Note: the PDK is modified. The flow below ran on ASAP7 with modified .lib files, in which the cells' delays, pin capacitances and power were randomly rescaled. The results are therefore not those of the original ASAP7. The other PDK files (.lef, .gds, wire RC) are unchanged.

### src/rtl/calc_alu_seq.sv
// -----------------------------------------------------------------------------
// calc_alu_seq
//
// Sequential signed arithmetic core feeding the calculator output stage.
// The core accepts two signed two's-complement operands and an opcode, computes
// the result over one or more clock cycles, registers it, and then raises
// load_ou for a single cycle so the display stage can latch the value.
//
//   op 00 : A + B  (1 calc cycle)
//   op 01 : A - B  (1 calc cycle)
//   op 10 : A * B  (shift-add over magnitudes, WIDTH calc cycles)
//   op 11 : A / B  (restoring division over magnitudes, WIDTH calc cycles;
//                   1 calc cycle when B == 0)
//
// Optional build macro: CALC_SAT_EN
//   Undefined (default): an overflowing result wraps to WIDTH bits.
//   Defined: an overflowing result saturates to the most-positive or the
//   most-negative value, chosen by the sign of the true result. The overflow
//   flag is set in both builds. Divide-by-zero behaves the same in both builds.
//
// Ports:
//   clock        in   system clock, rising edge
//   reset        in   synchronous active-high reset
//   operand_a    in   signed operand A, captured on an accepted start
//   operand_b    in   signed operand B, captured on an accepted start
//   op           in   opcode, captured on an accepted start
//   start        in   request; accepted only while idle
//   result       out  registered signed result (holds between operations)
//   load_ou      out  one-cycle pulse marking result valid
//   busy         out  high while calculating and in the load cycle
//   overflow     out  signed result did not fit in WIDTH bits
//   div_by_zero  out  divide with operand_b == 0
//   dbg_state    out  current FSM state (0 IDLE, 1 CALC, 2 DONE)
//
// Handshake: start is a level sampled on the rising edge while the core is
// idle; it is ignored (not queued) in every other state. load_ou rises for
// exactly one cycle after result/overflow/div_by_zero have been updated; the
// output stage needs no ready, it must take the value in that cycle.
// -----------------------------------------------------------------------------
module calc_alu_seq #(
    parameter int WIDTH = 8
) (
    input  logic             clock,
    input  logic             reset,
    input  logic [WIDTH-1:0] operand_a,
    input  logic [WIDTH-1:0] operand_b,
    input  logic [1:0]       op,
    input  logic             start,
    output logic [WIDTH-1:0] result,
    output logic             load_ou,
    output logic             busy,
    output logic             overflow,
    output logic             div_by_zero,
    output logic [1:0]       dbg_state
);

    localparam int CW = (WIDTH > 1) ? $clog2(WIDTH) : 1;
    localparam logic [CW-1:0]      CNT_LAST = CW'(WIDTH - 1);
    localparam logic [WIDTH-1:0]   VAL_MAX  = {1'b0, {(WIDTH-1){1'b1}}};
    localparam logic [WIDTH-1:0]   VAL_MIN  = {1'b1, {(WIDTH-1){1'b0}}};
    // 2^(WIDTH-1) in product width: largest magnitude a negative result may have.
    localparam logic [2*WIDTH-1:0] PROD_HALF = (2*WIDTH)'(1) << (WIDTH - 1);

    localparam logic [1:0] OP_ADD = 2'b00;
    localparam logic [1:0] OP_SUB = 2'b01;
    localparam logic [1:0] OP_MUL = 2'b10;
    localparam logic [1:0] OP_DIV = 2'b11;

    typedef enum logic [1:0] {
        IDLE = 2'd0,
        CALC = 2'd1,
        DONE = 2'd2
    } state_t;

    state_t               state_q, state_d;
    logic [WIDTH-1:0]     a_q, a_d;
    logic [WIDTH-1:0]     b_q, b_d;
    logic [1:0]           op_q, op_d;
    logic [CW-1:0]        cnt_q, cnt_d;
    logic                 neg_q, neg_d;      // sign of the true mul/div result
    logic [WIDTH-1:0]     magb_q, magb_d;    // |B|: divisor
    logic [2*WIDTH-1:0]   acc_q, acc_d;      // mul partial product
    logic [2*WIDTH-1:0]   mcand_q, mcand_d;  // |A| shifted left each step
    logic [WIDTH-1:0]     mplier_q, mplier_d;// |B| shifted right each step
    logic [WIDTH:0]       rem_q, rem_d;      // div partial remainder
    logic [WIDTH-1:0]     quo_q, quo_d;      // dividend bits in, quotient bits out
    logic [WIDTH-1:0]     result_q, result_d;
    logic                 ovf_q, ovf_d;
    logic                 dbz_q, dbz_d;

    // Datapath intermediates
    logic [WIDTH-1:0]     b_eff;
    logic [WIDTH-1:0]     sum;
    logic                 sum_ovf;
    logic [2*WIDTH-1:0]   acc_nxt;
    logic [2*WIDTH-1:0]   prod_signed;
    logic                 prod_ovf;
    logic [WIDTH:0]       div_shift;
    logic [WIDTH:0]       div_trial;
    logic [WIDTH:0]       rem_nxt;
    logic [WIDTH-1:0]     quo_nxt;
    logic [WIDTH-1:0]     quo_signed;
    logic                 quo_ovf;

    function automatic logic [WIDTH-1:0] magnitude(input logic [WIDTH-1:0] v);
        // The most-negative value maps to 2^(WIDTH-1), which still fits unsigned.
        return v[WIDTH-1] ? (~v + WIDTH'(1)) : v;
    endfunction

    function automatic logic [WIDTH-1:0] finish_val(input logic             ovf,
                                                     input logic [WIDTH-1:0] wrapped,
                                                     input logic             true_neg);
`ifdef CALC_SAT_EN
        if (ovf) begin
            return true_neg ? VAL_MIN : VAL_MAX;
        end
        return wrapped;
`else
        // Wrapping build: the sign of the true result is not needed.
        logic unused_ok;
        unused_ok = ovf ^ true_neg;
        return wrapped;
`endif
    endfunction

    // Add/sub: subtract is A + ~B + 1, so overflow uses the sign of ~B.
    always_comb begin
        b_eff   = (op_q == OP_SUB) ? ~b_q : b_q;
        sum     = a_q + b_eff + WIDTH'(op_q == OP_SUB);
        sum_ovf = (a_q[WIDTH-1] == b_eff[WIDTH-1]) && (sum[WIDTH-1] != a_q[WIDTH-1]);
    end

    // Multiply step: add the shifted multiplicand when the current multiplier
    // bit is set. The product is formed from magnitudes and signed at the end.
    always_comb begin
        acc_nxt     = acc_q + (mplier_q[0] ? mcand_q : '0);
        prod_signed = neg_q ? (~acc_nxt + (2*WIDTH)'(1)) : acc_nxt;
        prod_ovf    = neg_q ? (acc_nxt > PROD_HALF) : (acc_nxt >= PROD_HALF);
    end

    // Restoring division step: shift in the next dividend bit and keep the
    // trial difference only when it is non-negative.
    always_comb begin
        div_shift = {rem_q[WIDTH-1:0], quo_q[WIDTH-1]};
        div_trial = div_shift - {1'b0, magb_q};
        if (div_trial[WIDTH]) begin
            rem_nxt = div_shift;
            quo_nxt = {quo_q[WIDTH-2:0], 1'b0};
        end else begin
            rem_nxt = div_trial;
            quo_nxt = {quo_q[WIDTH-2:0], 1'b1};
        end
        // A negative quotient of 0 negates to 0, so zero is always +0.
        quo_signed = neg_q ? (~quo_nxt + WIDTH'(1)) : quo_nxt;
        // Only -2^(WIDTH-1) / -1 produces a positive magnitude of 2^(WIDTH-1).
        quo_ovf    = !neg_q && quo_nxt[WIDTH-1];
    end

    always_comb begin
        state_d  = state_q;
        a_d      = a_q;
        b_d      = b_q;
        op_d     = op_q;
        cnt_d    = cnt_q;
        neg_d    = neg_q;
        magb_d   = magb_q;
        acc_d    = acc_q;
        mcand_d  = mcand_q;
        mplier_d = mplier_q;
        rem_d    = rem_q;
        quo_d    = quo_q;
        result_d = result_q;
        ovf_d    = ovf_q;
        dbz_d    = dbz_q;

        case (state_q)
            IDLE: begin
                if (start) begin
                    state_d  = CALC;
                    a_d      = operand_a;
                    b_d      = operand_b;
                    op_d     = op;
                    cnt_d    = '0;
                    neg_d    = operand_a[WIDTH-1] ^ operand_b[WIDTH-1];
                    magb_d   = magnitude(operand_b);
                    acc_d    = '0;
                    mcand_d  = {{WIDTH{1'b0}}, magnitude(operand_a)};
                    mplier_d = magnitude(operand_b);
                    rem_d    = '0;
                    quo_d    = magnitude(operand_a);
                end
            end

            CALC: begin
                case (op_q)
                    OP_ADD, OP_SUB: begin
                        result_d = finish_val(sum_ovf, sum, a_q[WIDTH-1]);
                        ovf_d    = sum_ovf;
                        dbz_d    = 1'b0;
                        state_d  = DONE;
                    end
                    OP_MUL: begin
                        acc_d    = acc_nxt;
                        mcand_d  = mcand_q << 1;
                        mplier_d = mplier_q >> 1;
                        cnt_d    = cnt_q + CW'(1);
                        if (cnt_q == CNT_LAST) begin
                            result_d = finish_val(prod_ovf, prod_signed[WIDTH-1:0], neg_q);
                            ovf_d    = prod_ovf;
                            dbz_d    = 1'b0;
                            state_d  = DONE;
                        end
                    end
                    default: begin // OP_DIV
                        if (b_q == '0) begin
                            result_d = '0;
                            ovf_d    = 1'b0;
                            dbz_d    = 1'b1;
                            state_d  = DONE;
                        end else begin
                            rem_d = rem_nxt;
                            quo_d = quo_nxt;
                            cnt_d = cnt_q + CW'(1);
                            if (cnt_q == CNT_LAST) begin
                                result_d = finish_val(quo_ovf, quo_signed, neg_q);
                                ovf_d    = quo_ovf;
                                dbz_d    = 1'b0;
                                state_d  = DONE;
                            end
                        end
                    end
                endcase
            end

            DONE: begin
                // A start seen here is dropped; the next one is taken in IDLE.
                state_d = IDLE;
            end

            default: state_d = IDLE;
        endcase
    end

    always_ff @(posedge clock) begin
        if (reset) begin
            state_q  <= IDLE;
            a_q      <= '0;
            b_q      <= '0;
            op_q     <= '0;
            cnt_q    <= '0;
            neg_q    <= 1'b0;
            magb_q   <= '0;
            acc_q    <= '0;
            mcand_q  <= '0;
            mplier_q <= '0;
            rem_q    <= '0;
            quo_q    <= '0;
            result_q <= '0;
            ovf_q    <= 1'b0;
            dbz_q    <= 1'b0;
        end else begin
            state_q  <= state_d;
            a_q      <= a_d;
            b_q      <= b_d;
            op_q     <= op_d;
            cnt_q    <= cnt_d;
            neg_q    <= neg_d;
            magb_q   <= magb_d;
            acc_q    <= acc_d;
            mcand_q  <= mcand_d;
            mplier_q <= mplier_d;
            rem_q    <= rem_d;
            quo_q    <= quo_d;
            result_q <= result_d;
            ovf_q    <= ovf_d;
            dbz_q    <= dbz_d;
        end
    end

    assign result      = result_q;
    assign overflow    = ovf_q;
    assign div_by_zero = dbz_q;
    assign load_ou     = (state_q == DONE);
    assign busy        = (state_q != IDLE);
    assign dbg_state   = state_q;

endmodule

### config.mk
export PLATFORM = asap7
export DESIGN_NAME = calc_alu_seq
export DESIGN_NICKNAME = d
export VERILOG_FILES = /design/src/rtl/calc_alu_seq.sv
export SDC_FILE = /design/constraint.sdc
export NUM_CORES = 1
export LEC_CHECK = 0
export ABC_AREA = 1
export BUFFER_PORTS_ARGS = -buffer_cell BUFx2_ASAP7_75t_R
export CAP_MARGIN = 5
export CORE_MARGIN = 1
export CORE_UTILIZATION = 63
export CORNER = TC
export DETAILED_ROUTE_END_ITERATION = 6
export GPL_TIMING_DRIVEN = 0
export PLACE_DENSITY_LB_ADDON = 0.3
export SYNTH_ARGS = -nofsm -noshare
export SYNTH_HDL_FRONTEND = slang
export SYNTH_SLANG_ARGS = --single-unit
export TC_NLDM_LIB_FILES = /design/modified/asap7sc7p5t_AO_RVT_TT_nldm_211120.lib /design/modified/asap7sc7p5t_INVBUF_RVT_TT_nldm_220122.lib /design/modified/asap7sc7p5t_OA_RVT_TT_nldm_211120.lib /design/modified/asap7sc7p5t_SIMPLE_RVT_TT_nldm_211120.lib /design/modified/asap7sc7p5t_SEQ_RVT_TT_nldm_220123.lib
### constraint.sdc
# times in ps, capacitances in fF
create_clock -name clock -period 1010 [get_ports clock]
set_clock_uncertainty 15 [all_clocks]
set_input_delay 101 -clock clock [delete_from_list [all_inputs] [get_ports clock]]
set_output_delay 101 -clock clock [all_outputs]
set_load 2 [all_outputs]
### asap7_excerpts/config.mk
# Excerpt of asap7/config.mk
# The design's config.mk overrides what is set with ?=.
export DONT_USE_CELLS          = *x1p*_ASAP7* *xp*_ASAP7*
export DONT_USE_CELLS          += SDF* ICG*
export MIN_ROUTING_LAYER       ?= M2
export MIN_CLK_ROUTING_LAYER   ?= M4
export MAX_ROUTING_LAYER       ?= M7
### asap7_excerpts/tech.lef
# Excerpt of asap7/lef/asap7_tech_1x_201209.lef
LAYER M1
  TYPE ROUTING ;
  DIRECTION VERTICAL ;
  PITCH 0.036 ;
  WIDTH 0.018 ;
END M1
LAYER M2
  TYPE ROUTING ;
  DIRECTION HORIZONTAL ;
  WIDTH 0.018 ;
  PITCH 0.045 0.036 ;
END M2
LAYER M3
  TYPE ROUTING ;
  DIRECTION VERTICAL ;
  PITCH 0.036 ;
  WIDTH 0.018 ;
END M3
LAYER M4
  TYPE ROUTING ;
  DIRECTION HORIZONTAL ;
  PITCH 0.048 ;
  WIDTH 0.024 ;
END M4
LAYER M5
  TYPE ROUTING ;
  DIRECTION VERTICAL ;
  PITCH 0.048 ;
  WIDTH 0.024 ;
END M5
LAYER M6
  TYPE ROUTING ;
  DIRECTION HORIZONTAL ;
  PITCH 0.064 ;
  WIDTH 0.032 ;
END M6
LAYER M7
  TYPE ROUTING ;
  DIRECTION VERTICAL ;
  PITCH 0.064 ;
  WIDTH 0.032 ;
  TYPE ROUTING ;
  DIRECTION VERTICAL ;
END M7
# Excerpt of asap7/lef/asap7sc7p5t_28_R_1x_220121a.lef
SITE asap7sc7p5t
  CLASS CORE ;
  SIZE 0.054 BY 0.270 ;
END asap7sc7p5t
### asap7_excerpts/setRC.tcl
# Excerpt of asap7/setRC.tcl
# kohm/um and fF/um, for estimates until the routed wires are extracted.
set_layer_rc -layer M2 -resistance 4.62311E-02 -capacitance 1.84542E-01
set_layer_rc -layer M3 -resistance 3.63251E-02 -capacitance 1.53955E-01
set_layer_rc -layer M4 -resistance 2.03083E-02 -capacitance 1.89434E-01
set_layer_rc -layer M5 -resistance 1.93005E-02 -capacitance 1.71593E-01
set_layer_rc -layer M6 -resistance 1.18619E-02 -capacitance 1.76146E-01
set_layer_rc -layer M7 -resistance 1.25311E-02 -capacitance 1.47030E-01
set_wire_rc -signal -resistance 3.23151E-02 -capacitance 1.73323E-01
set_wire_rc -clock -resistance 5.13971E-02 -capacitance 1.44549E-01
### asap7_excerpts/modified/cells.lib
/* modified .lib: these are not the original PDK's values */
/* Excerpt of the modified library that the flow read. Cells: for some kinds of gate, the type with
   the most total area after synthesis (run 1). Some cells of the worst setup path after layout (run
   1) are included. Delay tables are given for some arcs of that path, cut to the rows and columns
   near its slews and loads. Where several tables fit an arc's edges, the slowest sets its delay;
   tables that set no delay on this path are left out. Further tables are examples, with their first
   few index points only. Units and nominal conditions, the same in each file, are given once. Other
   cells, attributes and tables are omitted. */
/* /design/modified/asap7sc7p5t_AO_RVT_TT_nldm_211120.lib (modified) */
library (asap7sc7p5t_AO_RVT_TT_nldm_211120) {
  delay_model : table_lookup;
  capacitive_load_unit (1,ff);
  leakage_power_unit : "1pW";
  time_unit : "1ps";
  voltage_unit : "1V";
  input_threshold_pct_fall : 50;
  input_threshold_pct_rise : 50;
  nom_voltage : 0.7;
  output_threshold_pct_fall : 50;
  output_threshold_pct_rise : 50;
  slew_lower_threshold_pct_fall : 10;
  slew_lower_threshold_pct_rise : 10;
  slew_upper_threshold_pct_fall : 90;
  slew_upper_threshold_pct_rise : 90;
  lu_table_template (delay_template_7x7_x1) {
    variable_1 : input_net_transition;
    variable_2 : total_output_net_capacitance;
  }
  cell (AO21x1_ASAP7_75t_R) {
    area : 0.08748;
    leakage_power () {
      value : 105.56;
    }
    pin (Y) {
      direction : output;
      function : "(A1 * A2) + (B)";
    }
    pin (A1) {
      direction : input;
      capacitance : 0.522663;
      rise_capacitance : 0.522663;
      fall_capacitance : 0.51463;
    }
    pin (A2) {
      direction : input;
      capacitance : 0.535819;
      rise_capacitance : 0.535819;
      fall_capacitance : 0.535433;
    }
    pin (B) {
      direction : input;
      capacitance : 0.536493;
      rise_capacitance : 0.530639;
      fall_capacitance : 0.536493;
    }
  }
  cell (AOI21x1_ASAP7_75t_R) {
    area : 0.11664;
    pin (Y) {
      direction : output;
      function : "(!A1 * !B) + (!A2 * !B)";
      timing () {
        related_pin : "A1";
        timing_sense : negative_unate;
        timing_type : combinational;
        cell_rise (delay_template_7x7_x1) {
          index_1 ("5, 10, 20, 40");
          index_2 ("0.36, 0.72, 1.44");
          values ( \
            "10.6912, 12.6906, 16.5324", \
            "12.3231, 14.3035, 18.1683", \
            "14.758, 17.1421, 21.4369", \
            "18.2317, 21.1479, 26.2557" \
          );
        }
      }
    }
    pin (A1) {
      direction : input;
      capacitance : 1.04577;
      rise_capacitance : 1.0329;
      fall_capacitance : 1.04577;
    }
    pin (A2) {
      direction : input;
      capacitance : 0.905492;
      rise_capacitance : 0.905492;
      fall_capacitance : 0.904717;
    }
    pin (B) {
      direction : input;
      capacitance : 1.06631;
      rise_capacitance : 1.06631;
      fall_capacitance : 1.06446;
    }
  }
}
/* /design/modified/asap7sc7p5t_INVBUF_RVT_TT_nldm_220122.lib (modified) */
library (asap7sc7p5t_INVBUF_RVT_TT_nldm_211120) {
  lu_table_template (delay_template_7x7_x1) {
    variable_1 : input_net_transition;
    variable_2 : total_output_net_capacitance;
  }
  power_lut_template (power_template_7x7_x1) {
    variable_1 : input_transition_time;
    variable_2 : total_output_net_capacitance;
  }
  cell (BUFx2_ASAP7_75t_R) {
    area : 0.0729;
    leakage_power () {
      value : 135.062;
    }
    pin (Y) {
      direction : output;
      function : "A";
      timing () {
        related_pin : "A";
        timing_sense : positive_unate;
        timing_type : combinational;
        cell_rise (delay_template_7x7_x1) {
          index_1 ("5, 10");
          index_2 ("1.44, 2.88");
          values ( \
            "19.5386, 23.364", \
            "21.5895, 25.3346" \
          );
        }
      }
    }
    pin (A) {
      direction : input;
      capacitance : 0.65182;
      rise_capacitance : 0.65182;
      fall_capacitance : 0.651761;
    }
  }
  cell (INVx1_ASAP7_75t_R) {
    area : 0.04374;
    leakage_power () {
      value : 30.6953;
    }
    pin (Y) {
      direction : output;
      function : "!A";
      timing () {
        related_pin : "A";
        timing_sense : negative_unate;
        timing_type : combinational;
        cell_fall (delay_template_7x7_x1) {
          index_1 ("40, 80, 160");
          index_2 ("0.72, 1.44, 2.88");
          values ( \
            "22.69, 30.4766, 42.0373", \
            "29.6813, 40.5576, 56.7662", \
            "38.5066, 53.4185, 75.865" \
          );
        }
      }
      internal_power () {
        related_pin : "A";
        rise_power (power_template_7x7_x1) {
          index_1 ("5, 10");
          index_2 ("0.72, 1.44");
          values ( \
            "0.145891, 0.149708", \
            "0.139484, 0.143086" \
          );
        }
      }
    }
    pin (A) {
      direction : input;
      capacitance : 0.613729;
      rise_capacitance : 0.613729;
      fall_capacitance : 0.613451;
    }
  }
}
/* /design/modified/asap7sc7p5t_OA_RVT_TT_nldm_211120.lib (modified) */
library (asap7sc7p5t_OA_RVT_TT_nldm_211120) {
  lu_table_template (delay_template_7x7_x1) {
    variable_1 : input_net_transition;
    variable_2 : total_output_net_capacitance;
  }
  cell (OA21x2_ASAP7_75t_R) {
    area : 0.10206;
    leakage_power () {
      value : 193.826;
    }
    pin (Y) {
      direction : output;
      function : "(A1 * B) + (A2 * B)";
    }
    pin (A1) {
      direction : input;
      capacitance : 0.515856;
      rise_capacitance : 0.508845;
      fall_capacitance : 0.515856;
    }
    pin (A2) {
      direction : input;
      capacitance : 0.543949;
      rise_capacitance : 0.543049;
      fall_capacitance : 0.543949;
    }
    pin (B) {
      direction : input;
      capacitance : 0.532568;
      rise_capacitance : 0.532568;
      fall_capacitance : 0.525553;
    }
  }
  cell (OAI21x1_ASAP7_75t_R) {
    area : 0.11664;
    pin (Y) {
      direction : output;
      function : "(!A1 * !A2) + (!B)";
      timing () {
        related_pin : "A1";
        timing_sense : negative_unate;
        timing_type : combinational;
        cell_fall (delay_template_7x7_x1) {
          index_1 ("40, 80");
          index_2 ("0.72, 1.44");
          values ( \
            "12.8497, 15.9214", \
            "16.0928, 20.1756" \
          );
        }
      }
    }
    pin (A1) {
      direction : input;
      capacitance : 1.03453;
      rise_capacitance : 1.03453;
      fall_capacitance : 1.02026;
    }
    pin (A2) {
      direction : input;
      capacitance : 0.885822;
      rise_capacitance : 0.885822;
      fall_capacitance : 0.885752;
    }
    pin (B) {
      direction : input;
      capacitance : 1.16314;
      rise_capacitance : 1.16115;
      fall_capacitance : 1.16314;
    }
  }
}
/* /design/modified/asap7sc7p5t_SIMPLE_RVT_TT_nldm_211120.lib (modified) */
library (asap7sc7p5t_SIMPLE_RVT_TT_nldm_211120) {
  lu_table_template (delay_template_7x7_x1) {
    variable_1 : input_net_transition;
    variable_2 : total_output_net_capacitance;
  }
  power_lut_template (power_template_7x7_x1) {
    variable_1 : input_transition_time;
    variable_2 : total_output_net_capacitance;
  }
  cell (AND2x2_ASAP7_75t_R) {
    area : 0.08748;
    leakage_power () {
      value : 113.837;
    }
    pin (Y) {
      direction : output;
      function : "(A * B)";
      timing () {
        related_pin : "A";
        timing_sense : positive_unate;
        timing_type : combinational;
        cell_rise (delay_template_7x7_x1) {
          index_1 ("5, 10, 20");
          index_2 ("1.44, 2.88, 5.76");
          values ( \
            "21.78, 25.7962, 32.774", \
            "23.1376, 27.1417, 34.1464", \
            "25.7251, 29.7224, 36.7091" \
          );
        }
      }
    }
    pin (A) {
      direction : input;
      capacitance : 0.536492;
      rise_capacitance : 0.536492;
      fall_capacitance : 0.521814;
    }
    pin (B) {
      direction : input;
      capacitance : 0.584217;
      rise_capacitance : 0.583888;
      fall_capacitance : 0.584217;
    }
  }
  cell (FAx1_ASAP7_75t_R) {
    area : 0.20412;
    leakage_power () {
      value : 218.555;
    }
    pin (CON) {
      direction : output;
      function : "(!A * !B) + (!A * !CI) + (!B * !CI)";
    }
    pin (SN) {
      direction : output;
      function : "(A * B * !CI) + (A * !B * CI) + (!A * B * CI) + (!A * !B * !CI)";
    }
    pin (A) {
      direction : input;
      capacitance : 2.00966;
      rise_capacitance : 2.00562;
      fall_capacitance : 2.00966;
    }
    pin (B) {
      direction : input;
      capacitance : 2.19638;
      rise_capacitance : 2.19545;
      fall_capacitance : 2.19638;
    }
    pin (CI) {
      direction : input;
      capacitance : 1.64391;
      rise_capacitance : 1.64153;
      fall_capacitance : 1.64391;
    }
  }
  cell (MAJx2_ASAP7_75t_R) {
    area : 0.13122;
    pin (Y) {
      direction : output;
      function : "(A * B) + (A * C) + (B * C)";
      timing () {
        related_pin : "C";
        timing_sense : positive_unate;
        timing_type : combinational;
        when : "(!A * B)";
        cell_fall (delay_template_7x7_x1) {
          index_1 ("20, 40, 80, 160");
          index_2 ("1.44, 2.88");
          values ( \
            "41.0879, 45.7115", \
            "47.8683, 52.4772", \
            "58.0334, 62.8558", \
            "72.0719, 77.3804" \
          );
        }
      }
    }
    pin (A) {
      direction : input;
      capacitance : 0.65738;
      rise_capacitance : 0.656979;
      fall_capacitance : 0.65738;
    }
    pin (B) {
      direction : input;
      capacitance : 1.24048;
      rise_capacitance : 1.23065;
      fall_capacitance : 1.24048;
    }
    pin (C) {
      direction : input;
      capacitance : 1.05491;
      rise_capacitance : 1.05491;
      fall_capacitance : 1.054;
    }
  }
  cell (NAND2x1_ASAP7_75t_R) {
    area : 0.08748;
    leakage_power () {
      value : 83.0243;
    }
    pin (Y) {
      direction : output;
      function : "(!A) + (!B)";
    }
    pin (A) {
      direction : input;
      capacitance : 0.851557;
      rise_capacitance : 0.851557;
      fall_capacitance : 0.820415;
    }
    pin (B) {
      direction : input;
      capacitance : 0.851685;
      rise_capacitance : 0.850405;
      fall_capacitance : 0.851685;
    }
  }
  cell (NAND2x2_ASAP7_75t_R) {
    area : 0.1458;
    pin (Y) {
      direction : output;
      function : "(!A) + (!B)";
      timing () {
        related_pin : "B";
        timing_sense : negative_unate;
        timing_type : combinational;
        cell_rise (delay_template_7x7_x1) {
          index_1 ("40, 80");
          index_2 ("2.88, 5.76, 11.52, 23.04");
          values ( \
            "24.6846, 32.7895, 45.7929, 70.6696", \
            "33.6786, 44.5914, 61.0431, 87.0653" \
          );
        }
      }
    }
    pin (A) {
      direction : input;
      capacitance : 1.65296;
      rise_capacitance : 1.65296;
      fall_capacitance : 1.58888;
    }
    pin (B) {
      direction : input;
      capacitance : 1.75399;
      rise_capacitance : 1.7528;
      fall_capacitance : 1.75399;
    }
  }
  cell (NOR2x1_ASAP7_75t_R) {
    area : 0.08748;
    leakage_power () {
      value : 58.2646;
    }
    pin (Y) {
      direction : output;
      function : "(!A * !B)";
      timing () {
        related_pin : "A";
        timing_sense : negative_unate;
        timing_type : combinational;
        cell_rise (delay_template_7x7_x1) {
          index_1 ("5, 10");
          index_2 ("0.72, 1.44");
          values ( \
            "12.2499, 15.953", \
            "14.2345, 17.9669" \
          );
        }
      }
    }
    pin (A) {
      direction : input;
      capacitance : 0.951292;
      rise_capacitance : 0.915556;
      fall_capacitance : 0.951292;
    }
    pin (B) {
      direction : input;
      capacitance : 0.966321;
      rise_capacitance : 0.966321;
      fall_capacitance : 0.963974;
    }
  }
  cell (OR3x1_ASAP7_75t_R) {
    area : 0.08748;
    leakage_power () {
      value : 87.92;
    }
    pin (Y) {
      direction : output;
      function : "(A) + (B) + (C)";
      timing () {
        related_pin : "A";
        timing_sense : positive_unate;
        timing_type : combinational;
        cell_rise (delay_template_7x7_x1) {
          index_1 ("5, 10, 20");
          index_2 ("0.72, 1.44");
          values ( \
            "12.2403, 15.0558", \
            "13.782, 16.5921", \
            "16.427, 19.2439" \
          );
        }
      }
    }
    pin (A) {
      direction : input;
      capacitance : 0.721641;
      rise_capacitance : 0.721641;
      fall_capacitance : 0.719083;
    }
    pin (B) {
      direction : input;
      capacitance : 0.674736;
      rise_capacitance : 0.660926;
      fall_capacitance : 0.674736;
    }
    pin (C) {
      direction : input;
      capacitance : 0.675085;
      rise_capacitance : 0.659987;
      fall_capacitance : 0.675085;
    }
  }
  cell (XOR2x2_ASAP7_75t_R) {
    area : 0.16038;
    leakage_power () {
      value : 184.257;
    }
    pin (Y) {
      direction : output;
      function : "(A * !B) + (!A * B)";
      timing () {
        related_pin : "A";
        timing_sense : positive_unate;
        timing_type : combinational;
        when : "!B";
        cell_rise (delay_template_7x7_x1) {
          index_1 ("5, 10");
          index_2 ("1.44, 2.88, 5.76");
          values ( \
            "21.0536, 24.6241, 30.7435", \
            "22.1561, 25.7242, 31.8435" \
          );
        }
      }
      internal_power () {
        related_pin : "B";
        when : "!A";
        rise_power (power_template_7x7_x1) {
          index_1 ("5, 10");
          index_2 ("1.44, 2.88");
          values ( \
            "0.257477, 0.265529", \
            "0.253833, 0.26233" \
          );
        }
      }
    }
    pin (A) {
      direction : input;
      capacitance : 0.874795;
      rise_capacitance : 0.79719;
      fall_capacitance : 0.874795;
    }
    pin (B) {
      direction : input;
      capacitance : 0.923429;
      rise_capacitance : 0.923429;
      fall_capacitance : 0.91612;
    }
  }
}
/* /design/modified/asap7sc7p5t_SEQ_RVT_TT_nldm_220123.lib (modified) */
library (asap7sc7p5t_SEQ_RVT_TT_nldm_220123) {
  lu_table_template (delay_template_7x7) {
    variable_1 : input_net_transition;
    variable_2 : total_output_net_capacitance;
  }
  power_lut_template (passive_power_template_7x1) {
    variable_1 : input_transition_time;
  }
  cell (DFFHQNx1_ASAP7_75t_R) {
    area : 0.2916;
    leakage_power () {
      value : 121.761;
    }
    pin (QN) {
      direction : output;
      function : "IQN";
      timing () {
        related_pin : "CLK";
        timing_sense : non_unate;
        timing_type : rising_edge;
        cell_rise (delay_template_7x7) {
          index_1 ("20, 40");
          index_2 ("1.44, 2.88");
          values ( \
            "91.3665, 104.145", \
            "100.065, 112.853" \
          );
        }
      }
    }
    pin (CLK) {
      direction : input;
      capacitance : 0.526957;
      rise_capacitance : 0.526658;
      fall_capacitance : 0.526957;
      internal_power () {
        when : "(!D * !QN)";
        fall_power (passive_power_template_7x1) {
          index_1 ("5, 10");
          values ( \
            "0.504977, 0.501956" \
          );
        }
      }
    }
    pin (D) {
      direction : input;
      capacitance : 0.620292;
      rise_capacitance : 0.620292;
      fall_capacitance : 0.616834;
    }
    ff (IQN,IQNN) {
      clocked_on : "CLK";
      next_state : "!D";
    }
  }
}
The following results are with the modified .lib, not the original.
* The excerpt's cells in the synthesized netlist (run 1)
** Instances and area
- DFFHQNx1 :: number 97, total area 28.285 um2
- XOR2x2 :: number 41, total area 6.576 um2
- INVx1 :: number 124, total area 5.424 um2
- AO21x1 :: number 59, total area 5.161 um2
- NOR2x1 :: number 51, total area 4.461 um2
- OA21x2 :: number 38, total area 3.878 um2
- OAI21x1 :: number 33, total area 3.849 um2
- NAND2x1 :: number 39, total area 3.412 um2
- AOI21x1 :: number 29, total area 3.383 um2
- BUFx2 :: number 39, total area 2.843 um2
- OR3x1 :: number 31, total area 2.712 um2
- AND2x2 :: number 30, total area 2.624 um2
- FAx1 :: number 9, total area 1.837 um2
- NAND2x2 :: number 3, total area 0.437 um2
- MAJx2 :: number 3, total area 0.394 um2
- types not in the excerpt (24) :: number 170, total area 21.083 um2
- all cells :: number 796, total area 96.359 um2

* Slew, load and delay along the final worst setup path (run 1)
Extracted parasitics: loads include the wires, and delays are computed at the effective capacitance, not at the whole load.
** Launch
- Kind :: reg2reg
- Clock arrival at the launching flip-flop :: 79.6 ps
** Arcs
- DFFHQNx1 :: timing arc CLK->QN, edge in and out rise->rise, wire delay to the input 0.0 ps, input slew 31.6 ps, load 2.80 fF, cell delay 108.4 ps
- INVx2 :: timing arc A->Y, edge in and out rise->fall, wire delay to the input 0.1 ps, input slew 59.0 ps, load 4.51 fF, cell delay 41.8 ps
- NAND2x2 :: timing arc B->Y, edge in and out fall->rise, wire delay to the input 0.5 ps, input slew 51.3 ps, load 7.46 fF, cell delay 39.8 ps
- AO21x1 :: timing arc A2->Y, edge in and out rise->rise, wire delay to the input 1.4 ps, input slew 50.4 ps, load 1.72 fF, cell delay 40.6 ps
- FAx1 :: timing arc CI->CON, edge in and out rise->fall, wire delay to the input 0.1 ps, input slew 27.0 ps, load 1.77 fF, cell delay 35.6 ps
- FAx1 :: timing arc CI->CON, edge in and out fall->rise, wire delay to the input 0.1 ps, input slew 53.1 ps, load 2.67 fF, cell delay 64.4 ps
- INVx1 :: timing arc A->Y, edge in and out rise->fall, wire delay to the input 0.1 ps, input slew 91.2 ps, load 1.42 fF, cell delay 41.9 ps
- MAJx2 :: timing arc C->Y, edge in and out fall->fall, wire delay to the input 0.2 ps, input slew 48.8 ps, load 0.87 fF, cell delay 48.2 ps
- MAJx2 :: timing arc A->Y, edge in and out fall->fall, wire delay to the input 0.1 ps, input slew 13.9 ps, load 2.91 fF, cell delay 41.6 ps
- FAx1 :: timing arc CI->CON, edge in and out fall->rise, wire delay to the input 0.4 ps, input slew 23.2 ps, load 1.69 fF, cell delay 41.6 ps
- OAI21x1 :: timing arc A1->Y, edge in and out rise->fall, wire delay to the input 0.1 ps, input slew 70.7 ps, load 0.83 fF, cell delay 15.9 ps
- AO21x1 :: timing arc B->Y, edge in and out fall->fall, wire delay to the input 0.1 ps, input slew 17.8 ps, load 0.85 fF, cell delay 32.0 ps
- OA211x2 :: timing arc C->Y, edge in and out fall->fall, wire delay to the input 0.1 ps, input slew 15.3 ps, load 1.28 fF, cell delay 39.6 ps
- AOI21x1 :: timing arc A1->Y, edge in and out fall->rise, wire delay to the input 0.2 ps, input slew 16.1 ps, load 0.77 fF, cell delay 16.3 ps
** End of the path
- Data arrival time :: 690.8 ps
- Required time :: 1054.4 ps
- Slack :: 363.7 ps

The following results are with the modified .lib, not the original.
==> impl_metrics.csv, run 1 <==
group,metric,value,unit
run_status,status,"finished clean",
timing,fmax,1547,MHz
finish,nFillCells,770,
cts,cts_sinks,97,
yosys,synthXorXnorAreaFrac,9.200,%
setup_path,cp-end-kind,"register",
setup_path,path_class,"reg2reg",
cts,cts_tree,"done",
setup_path,worstSetupStartpointType,"register",
timing,period_share,63.99,%
yosys,async_flop_share,0,%
yosys,post-synth-top-area-fraction,29.35,%
route,wl,1952,µm
yosys,synth_compound_area_share,28.08,%
timing,layout_min_cycle_time,646.3,ps
global_route,grt_usage,11.80,%
cts,postCtsSetupBuffers,0,
timing,fin_setup_tns,0,ps
yosys,synth_common_cells,"124 x INVx1, 97 x DFFHQNx1, 59 x AO21x1",
setup_path,setup.worst_path.end,"result[6]$_SDFFE_PP0P_",
placement,globalplace.congestion,0.6262,
setup_path,cp.depth,13,
setup_path,rr_startpoint,"op_q[0]$_SDFFE_PP0P_",
yosys,synth_area,96.36,µm²
timing,whs,17.90,ps
setup_path,crit_top_cell,"FAx1",
setup_path,max_stage_delay,108,ps
cts,ctsResizeCount,0,
yosys,synthFlopType,"DFFHQNx1",
floorplanning,ios,35,
timing,setup_ws,363.7,ps
flow_run,max_cap_violations,0,
finish,final_nets,871,
route,wire_per_inst,2.090,µm
placement,pre_cts_slack,370.9,ps
setup_path,cp.required,1054,ps
finish,drive_gt1_share,30.92,%
pwr,irDropWorstVdd,0.0007703,V
setup_path,startpoint,"op_q[0]$_SDFFE_PP0P_",
setup_path,path_max_fanout,8,
timing,tightest_slew,131.7,ps
yosys,synth_area_leaders,"DFFHQNx1 29%, XOR2x2 6.8%, INVx1 5.6%",
cts,cts_hold_buffers,0,
yosys,synth_nets,826,
setup_path,worstPathCellList,"INVx2, NAND2x2, AO21x1, FAx1, FAx1, INVx1, MAJx2, MAJx2, FAx1, OAI21x1, AO21x1, OA211x2, AOI21x1",
finish,syn_to_final_growth,7.218,%
finish,layout.area.seq,28.29,µm²
cts,cts_root_buffer,"BUFx4",
timing,relSlewSlack,58.84,%
yosys,yosys.area_share.simple,20.79,%
hold_path,hold_class,"in2reg",
finish,multi_input_area,58.19,µm²
yosys,ys_warn_count,1,
floorplanning,core-area,149.6,µm²
timing,final-setup-viol-count,0,
yosys,synth_comb_area_leader,"compound AO/OA/AOI/OAI gates",
pwr,leakage,75.00,nW
global_route,grt_pass1_wl,3140,µm
cts,clockBufferDepth,2,
cts,insertion_delay,81,ps
route,detail-route-antenna-nets,0,
route,firstDrtPassIters,5,
yosys,ys_ff_latch,97,
cts,cts_buffers,9,
yosys,ys_seq_area_share,29.35,%
setup_path,rr_worst_depth,13,
timing,final_max_slew_viol_count,0,
setup_path,regToRegEndpoint,"result[6]$_SDFFE_PP0P_",
cts,h-tree-depth,3,
pwr,powerDensity,2407,nW/µm²
timing,rsz0062_at_grt,"no",
setup_path,critPathBufInv,2,
floorplanning,die_area,206.4,µm²
yosys,synthAdderAreaFrac,2.315,%
floorplanning,die_h,14.37,µm
placement,dpl.hpwl,1582,µm
yosys,synthCells,796,
global_route,grt.overflow.total,0,
floorplanning,rows,45,
cts,clk_pin_slew_worst_paths,33,ps
route,drc,0,
setup_path,cp.arrival,691,ps
floorplanning,initial_core_util,64.41,%
route,vias,6919,
yosys,yosysTopAreaCell,"DFFHQNx1",
setup_path,slowest_stage,"DFFHQNx1",
yosys,synth.most_common_cell,"INVx1",
global_route,first_global_vias,6495,
yosys,synthDistinctLibCells,39,
global_route,grt_max_degree,15,
route,initialDrtViolationCount,100,
placement,io_buffers,34,
setup_path,cp_top_family,"adder cells",
route,viasPerCell,7.408,
timing,hold_viol_final,0,
yosys,avgSynthCellArea,0.1211,µm²
setup_path,reg2reg_slack,364,ps
floorplanning,die_w,14.37,µm
finish,antennaDiodeCount,0,
## layout make-up
type,instances,area share (%)
Multi-Input combinational cell,515,56.32
Buffer,46,3.514
Sequential cell,97,27.38
Inverter,138,6.054
Clock buffer,12,1.708
Timing Repair Buffer,34,2.399
Tap cell,90,2.540
Clock inverter,2,0.08467
## worst reg2reg max path, stage delays in order, from the launching register on
cell and delay (ps):
DFFHQNx1 108, INVx2 42, NAND2x2 40, AO21x1 42, FAx1 36, FAx1 64
INVx1 42, MAJx2 48, MAJx2 42, FAx1 42, OAI21x1 16, AO21x1 32
OA211x2 40, AOI21x1 16
## per-stage QoR
| stage | utilization (%) | total power [W] | std cells | instance area (µm²) |
|---|---|---|---|---|
| final | 69.06 | 0.0002487 | 934 | 103.3 |
| after global routing | 69.06 | 0.0002552 | 934 | 103.3 |
| after CTS | 69.06 | 0.0002485 | 934 | 103.3 |
| after detailed placement | 67.83 | 0.0001839 | 920 | 101.5 |
| after global placement | 67.83 | 0.0001828 | 920 | 101.5 |
| after floorplan | - | 0.0001721 | 796 | 96.36 |
## how the worst min path moves through the flow
stage / slack [ps] / startpoint / cells after the start / end
2_1_floorplan: 69 / acc_q[13]$_SDFFE_PP0P_ / 1 / acc_q[13]$_SDFFE_PP0P_
3_3_place_gp: 71 / acc_q[13]$_SDFFE_PP0P_ / 1 / acc_q[13]$_SDFFE_PP0P_
3_5_place_dp: 73 / acc_q[13]$_SDFFE_PP0P_ / 1 / acc_q[13]$_SDFFE_PP0P_
4_1_cts: 17 / op[1] / 2 / op_q[1]$_SDFFE_PP0P_
5_1_grt: 14 / op[1] / 2 / op_q[1]$_SDFFE_PP0P_
6_report: 18 / op[1] / 2 / op_q[1]$_SDFFE_PP0P_
## per-layer routing
metal | wire [µm] | up-vias | track usage [%]
M7 | 0 | - | 0
M3 | 1047 | 406 | 26.20
M1 | - | 2694 | -
M4 | 188 | 39 | 1.979
M5 | 37 | 0 | 2.836
M6 | 0 | 0 | 0
M2 | 679 | 3780 | 25.59
## flip-flops by register name (all words and copies together) (netlist names), 8 cells and up
signal	flops
mplier_q	8
mcand_q	16
result	8
a_q	8
quo_q	8
acc_q	16
rem_q	8
b_q	8
## power by group
| part | internal, W | total, W | switching [W] | leakage [nW] |
|---|---|---|---|---|
| clock | 0.0000277 | 0.0000687 | 0.0000410 | 2.41 |
| combinational | 0.0000290 | 0.0000674 | 0.0000384 | 61.2 |
| sequential | 0.000106 | 0.000113 | 0.00000627 | 11.4 |
| total | 0.000163 | 0.000249 | 0.0000857 | 75.0 |
## logic make-up after synthesis
logic type / after synthesis
DFF: 97
adders and majority gates: 12
and+or+nand+nor: 208
buffers and inverters: 184
AOI/OAI and AO/OA: 240
xor gates and xnor gates: 55
## layout by cell type, fill, tap and decap left out, types with 26 or more instances in the layout
cell / instances
AND2x2: 30
AO21x1: 59
AO22x1: 26
AOI21x1: 29
BUFx2: 73
DFFHQNx1: 97
INVx1: 126
NAND2x1: 39
NOR2x1: 51
OA21x2: 38
OAI21x1: 33
OR3x1: 31
XOR2x2: 41
No activity file was read; power rests on OpenSTA's default activity.
==> run 2: changes to the inputs <==
--- a/config.mk
+++ b/config.mk
@@ -9,7 +9,7 @@
 export BUFFER_PORTS_ARGS = -buffer_cell BUFx2_ASAP7_75t_R
 export CAP_MARGIN = 5
 export CORE_MARGIN = 1
-export CORE_UTILIZATION = 63
+export CORE_UTILIZATION = 56
 export CORNER = TC
 export DETAILED_ROUTE_END_ITERATION = 6
 export GPL_TIMING_DRIVEN = 0
==> constraint.sdc (replaced) <==
# times in ps, capacitances in fF
create_clock -name clock -period 570 [get_ports clock]
set_clock_uncertainty 15 [all_clocks]
set_input_delay 57 -clock clock [delete_from_list [all_inputs] [get_ports clock]]
set_output_delay 57 -clock clock [all_outputs]
set_load 2 [all_outputs]
The following results are with the modified .lib, not the original.
==> run 2 against run 1 <==
First-iteration DRC count grew 11%. Critical path depth did not move. Fmax rose by 8.0%. Non-clock buffer count grew 53. Combinational power increased by 91%. The flow now finishes with violations (setup timing). Core utilization decreased by 5.1 points. Global-route usage shrank 0.73 points.
==> impl_metrics.csv, run 2 (synthesized netlist as in run 1, its figures left out) <==
group,metric,value,unit
finish,drive_gt1_share,36.26,%
finish,syn_to_final_growth,12.50,%
route,detail-route-antenna-nets,0,
pwr,powerDensity,4254,nW/µm²
setup_path,path_max_fanout,4,
floorplanning,initial_core_util,56.90,%
route,drc,0,
hold_path,hold_class,"in2reg",
placement,io_buffers,34,
route,firstDrtPassIters,4,
floorplanning,rows,48,
placement,place_area,101.7,µm²
timing,relSlewSlack,57.85,%
pwr,pwr-share-seq,43.1,%
pwr,swShare,34.94,%
pwr,p_sw,0.0001611,W
setup_path,path_class,"reg2reg",
timing,tightest_slew,134.9,ps
placement,dpl.hpwl,1596,µm
global_route,grt_usage,11.07,%
setup_path,cp.arrival,642,ps
route,initialDrtViolationCount,111,
setup_path,crit_top_cell,"FAx1",
cts,clockBufferDepth,2,
finish,final_core_util,64.01,%
finish,largest_registers,"acc_q: 16 flops, mcand_q: 16 flops",
cts,cts_buffers,9,
route,viasPerCell,7.263,
cts,clk_pin_slew_worst_paths,35,ps
timing,rsz0062_at_grt,"yes",
setup_path,worstPathCellList,"INVx2, NAND2x2, XOR2x2, FAx1, FAx1, INVx1, MAJx2, MAJx2, FAx1, OAI21x1, AO21x1, OA211x2, AOI21x1",
pwr,p_int,0.0002999,W
floorplanning,die_area,228.5,µm²
finish,layout_common_cells,"120 x INVx1, 104 x BUFx2, 96 x DFFHQNx1, 59 x AO21x1, 50 x NOR2x1",
timing,fin_setup_tns,-77.37,ps
cts,insertion_delay,81,ps
run_status,status,"finished, violations left",
timing,layout_min_cycle_time,598.2,ps
setup_path,cp.required,614,ps
timing,whs,11.77,ps
finish,final_nets,924,
placement,globalplace.congestion,0.5995,
cts,cts_tree,"done",
pwr,p_clk_share,29.0,%
route,wl,2049,µm
cts,cts_root_buffer,"BUFx4",
finish,fin_area,108.4,µm²
finish,layout_commonest_cell,"INVx1",
route,vias,7227,
route,wire_per_inst,2.059,µm
timing,final_max_slew_viol_count,0,
floorplanning,core-area,169.4,µm²
pwr,pwr-share-comb,27.9,%
global_route,grt_pass1_wl,3245,µm
timing,fmax,1672,MHz
run_status,violations,"setup timing",
setup_path,worstSetupStartpointType,"register",
global_route,grt_max_degree,17,
flow_run,max_cap_violations,0,
global_route,grt.overflow.total,0,
timing,hold_viol_final,0,
pwr,irDropWorstVdd,0.001410,V
pwr,leakage,81.26,nW
cts,h-tree-depth,3,
floorplanning,die_w,15.12,µm
floorplanning,die_h,15.12,µm
floorplanning,ios,35,
global_route,first_global_vias,6761,
finish,antennaDiodeCount,0,
timing,period_share,105.0,%
cts,cts_sinks,97,
setup_path,max_stage_delay,108,ps
timing,final-setup-viol-count,4,
setup_path,cp-end-kind,"register",
setup_path,slowest_stage,"DFFHQNx1",
timing,setup_ws,-28.24,ps
[run 2: cell types whose count changed in the layout (fill, tap and decap cells not counted), moves of 2 or more]
cell,before,now
BUFx2,73,104
NAND2x1,39,37
INVx2,13,17
INVx1,126,120
BUFx10,1,3
NAND2x2,3,5
BUFx3,6,28
[run 2: final timing paths]
path                               start                     end  slack (ps)  cells after the start
setup / recovery    op_q[0]$_SDFFE_PP0P_  result[6]$_SDFFE_PP0P_         -28                     13
hold / removal              operand_a[0]     a_q[0]$_SDFFE_PP0P_          12                      3
setup reg to reg    op_q[0]$_SDFFE_PP0P_  result[6]$_SDFFE_PP0P_         -28                     13
hold reg to reg   acc_q[13]$_SDFFE_PP0P_  acc_q[13]$_SDFFE_PP0P_          70                      1
[run 2: critical path: cells and delay by family (launching register included)]
family | cells | cell delay [ps]
buf+inv | 2 | 72
flops | 1 | 108
simple gates | 1 | 21
xor+xnor | 1 | 38
compound gates | 4 | 104
fa+ha+maj | 5 | 215
[run 2: timing repair]
action | 4_1_cts | 5_1_grt
setup endpoints to repair | 15 | 15
pin swaps | 9 | 8
resized for setup | 5 | 5
hold buffers | 29 | 2
hold endpoints to repair | 17 | 2
setup buffers | 13 | 10
[run 2: cell type report]
| class | instances | area [µm²] |
|---|---|---|
| fillers | 817 | 60.96 |
| clock inverters | 3 | 0.5103 |
| plain buffers | 45 | 3.514 |
| well taps | 96 | 2.799 |
| repair buffers | 88 | 6.751 |
| flip-flops and latches | 97 | 28.30 |
| inverters | 138 | 6.313 |
| clock buffers | 13 | 1.852 |
| multi-input cells | 515 | 58.36 |
[run 2: power by group through the flow]
stage          Clock (W)  Combinational [W]  Sequential, W
3_3_place_gp           0           0.000117       0.000207
4_1_cts         0.000134           0.000126       0.000199
5_1_grt         0.000140           0.000134       0.000200
3_5_place_dp           0           0.000119       0.000207
2_1_floorplan          0          0.0000995       0.000205
6_report        0.000134           0.000129       0.000199
[run 2: per-stage QoR]
stage                     setup slack (ps)  power (W)  std cells
after CTS                           -42.05  0.0004595        984
after global routing                -44.44  0.0004735        995
after floorplan                     -31.03  0.0003049        796
after global placement              -55.06  0.0003243        926
after detailed placement            -62.64  0.0003259        926
final                               -28.24  0.0004611        995
[run 2: layer usage]
layer | global-route usage [%] | up-vias | routed length [µm]
M5 | 3.336 | 0 | 54
M6 | 0 | 0 | 0
M4 | 1.871 | 48 | 183
M2 | 24.05 | 3962 | 732
M7 | 0 | - | 0
M1 | - | 2801 | -
M3 | 24.02 | 416 | 1078
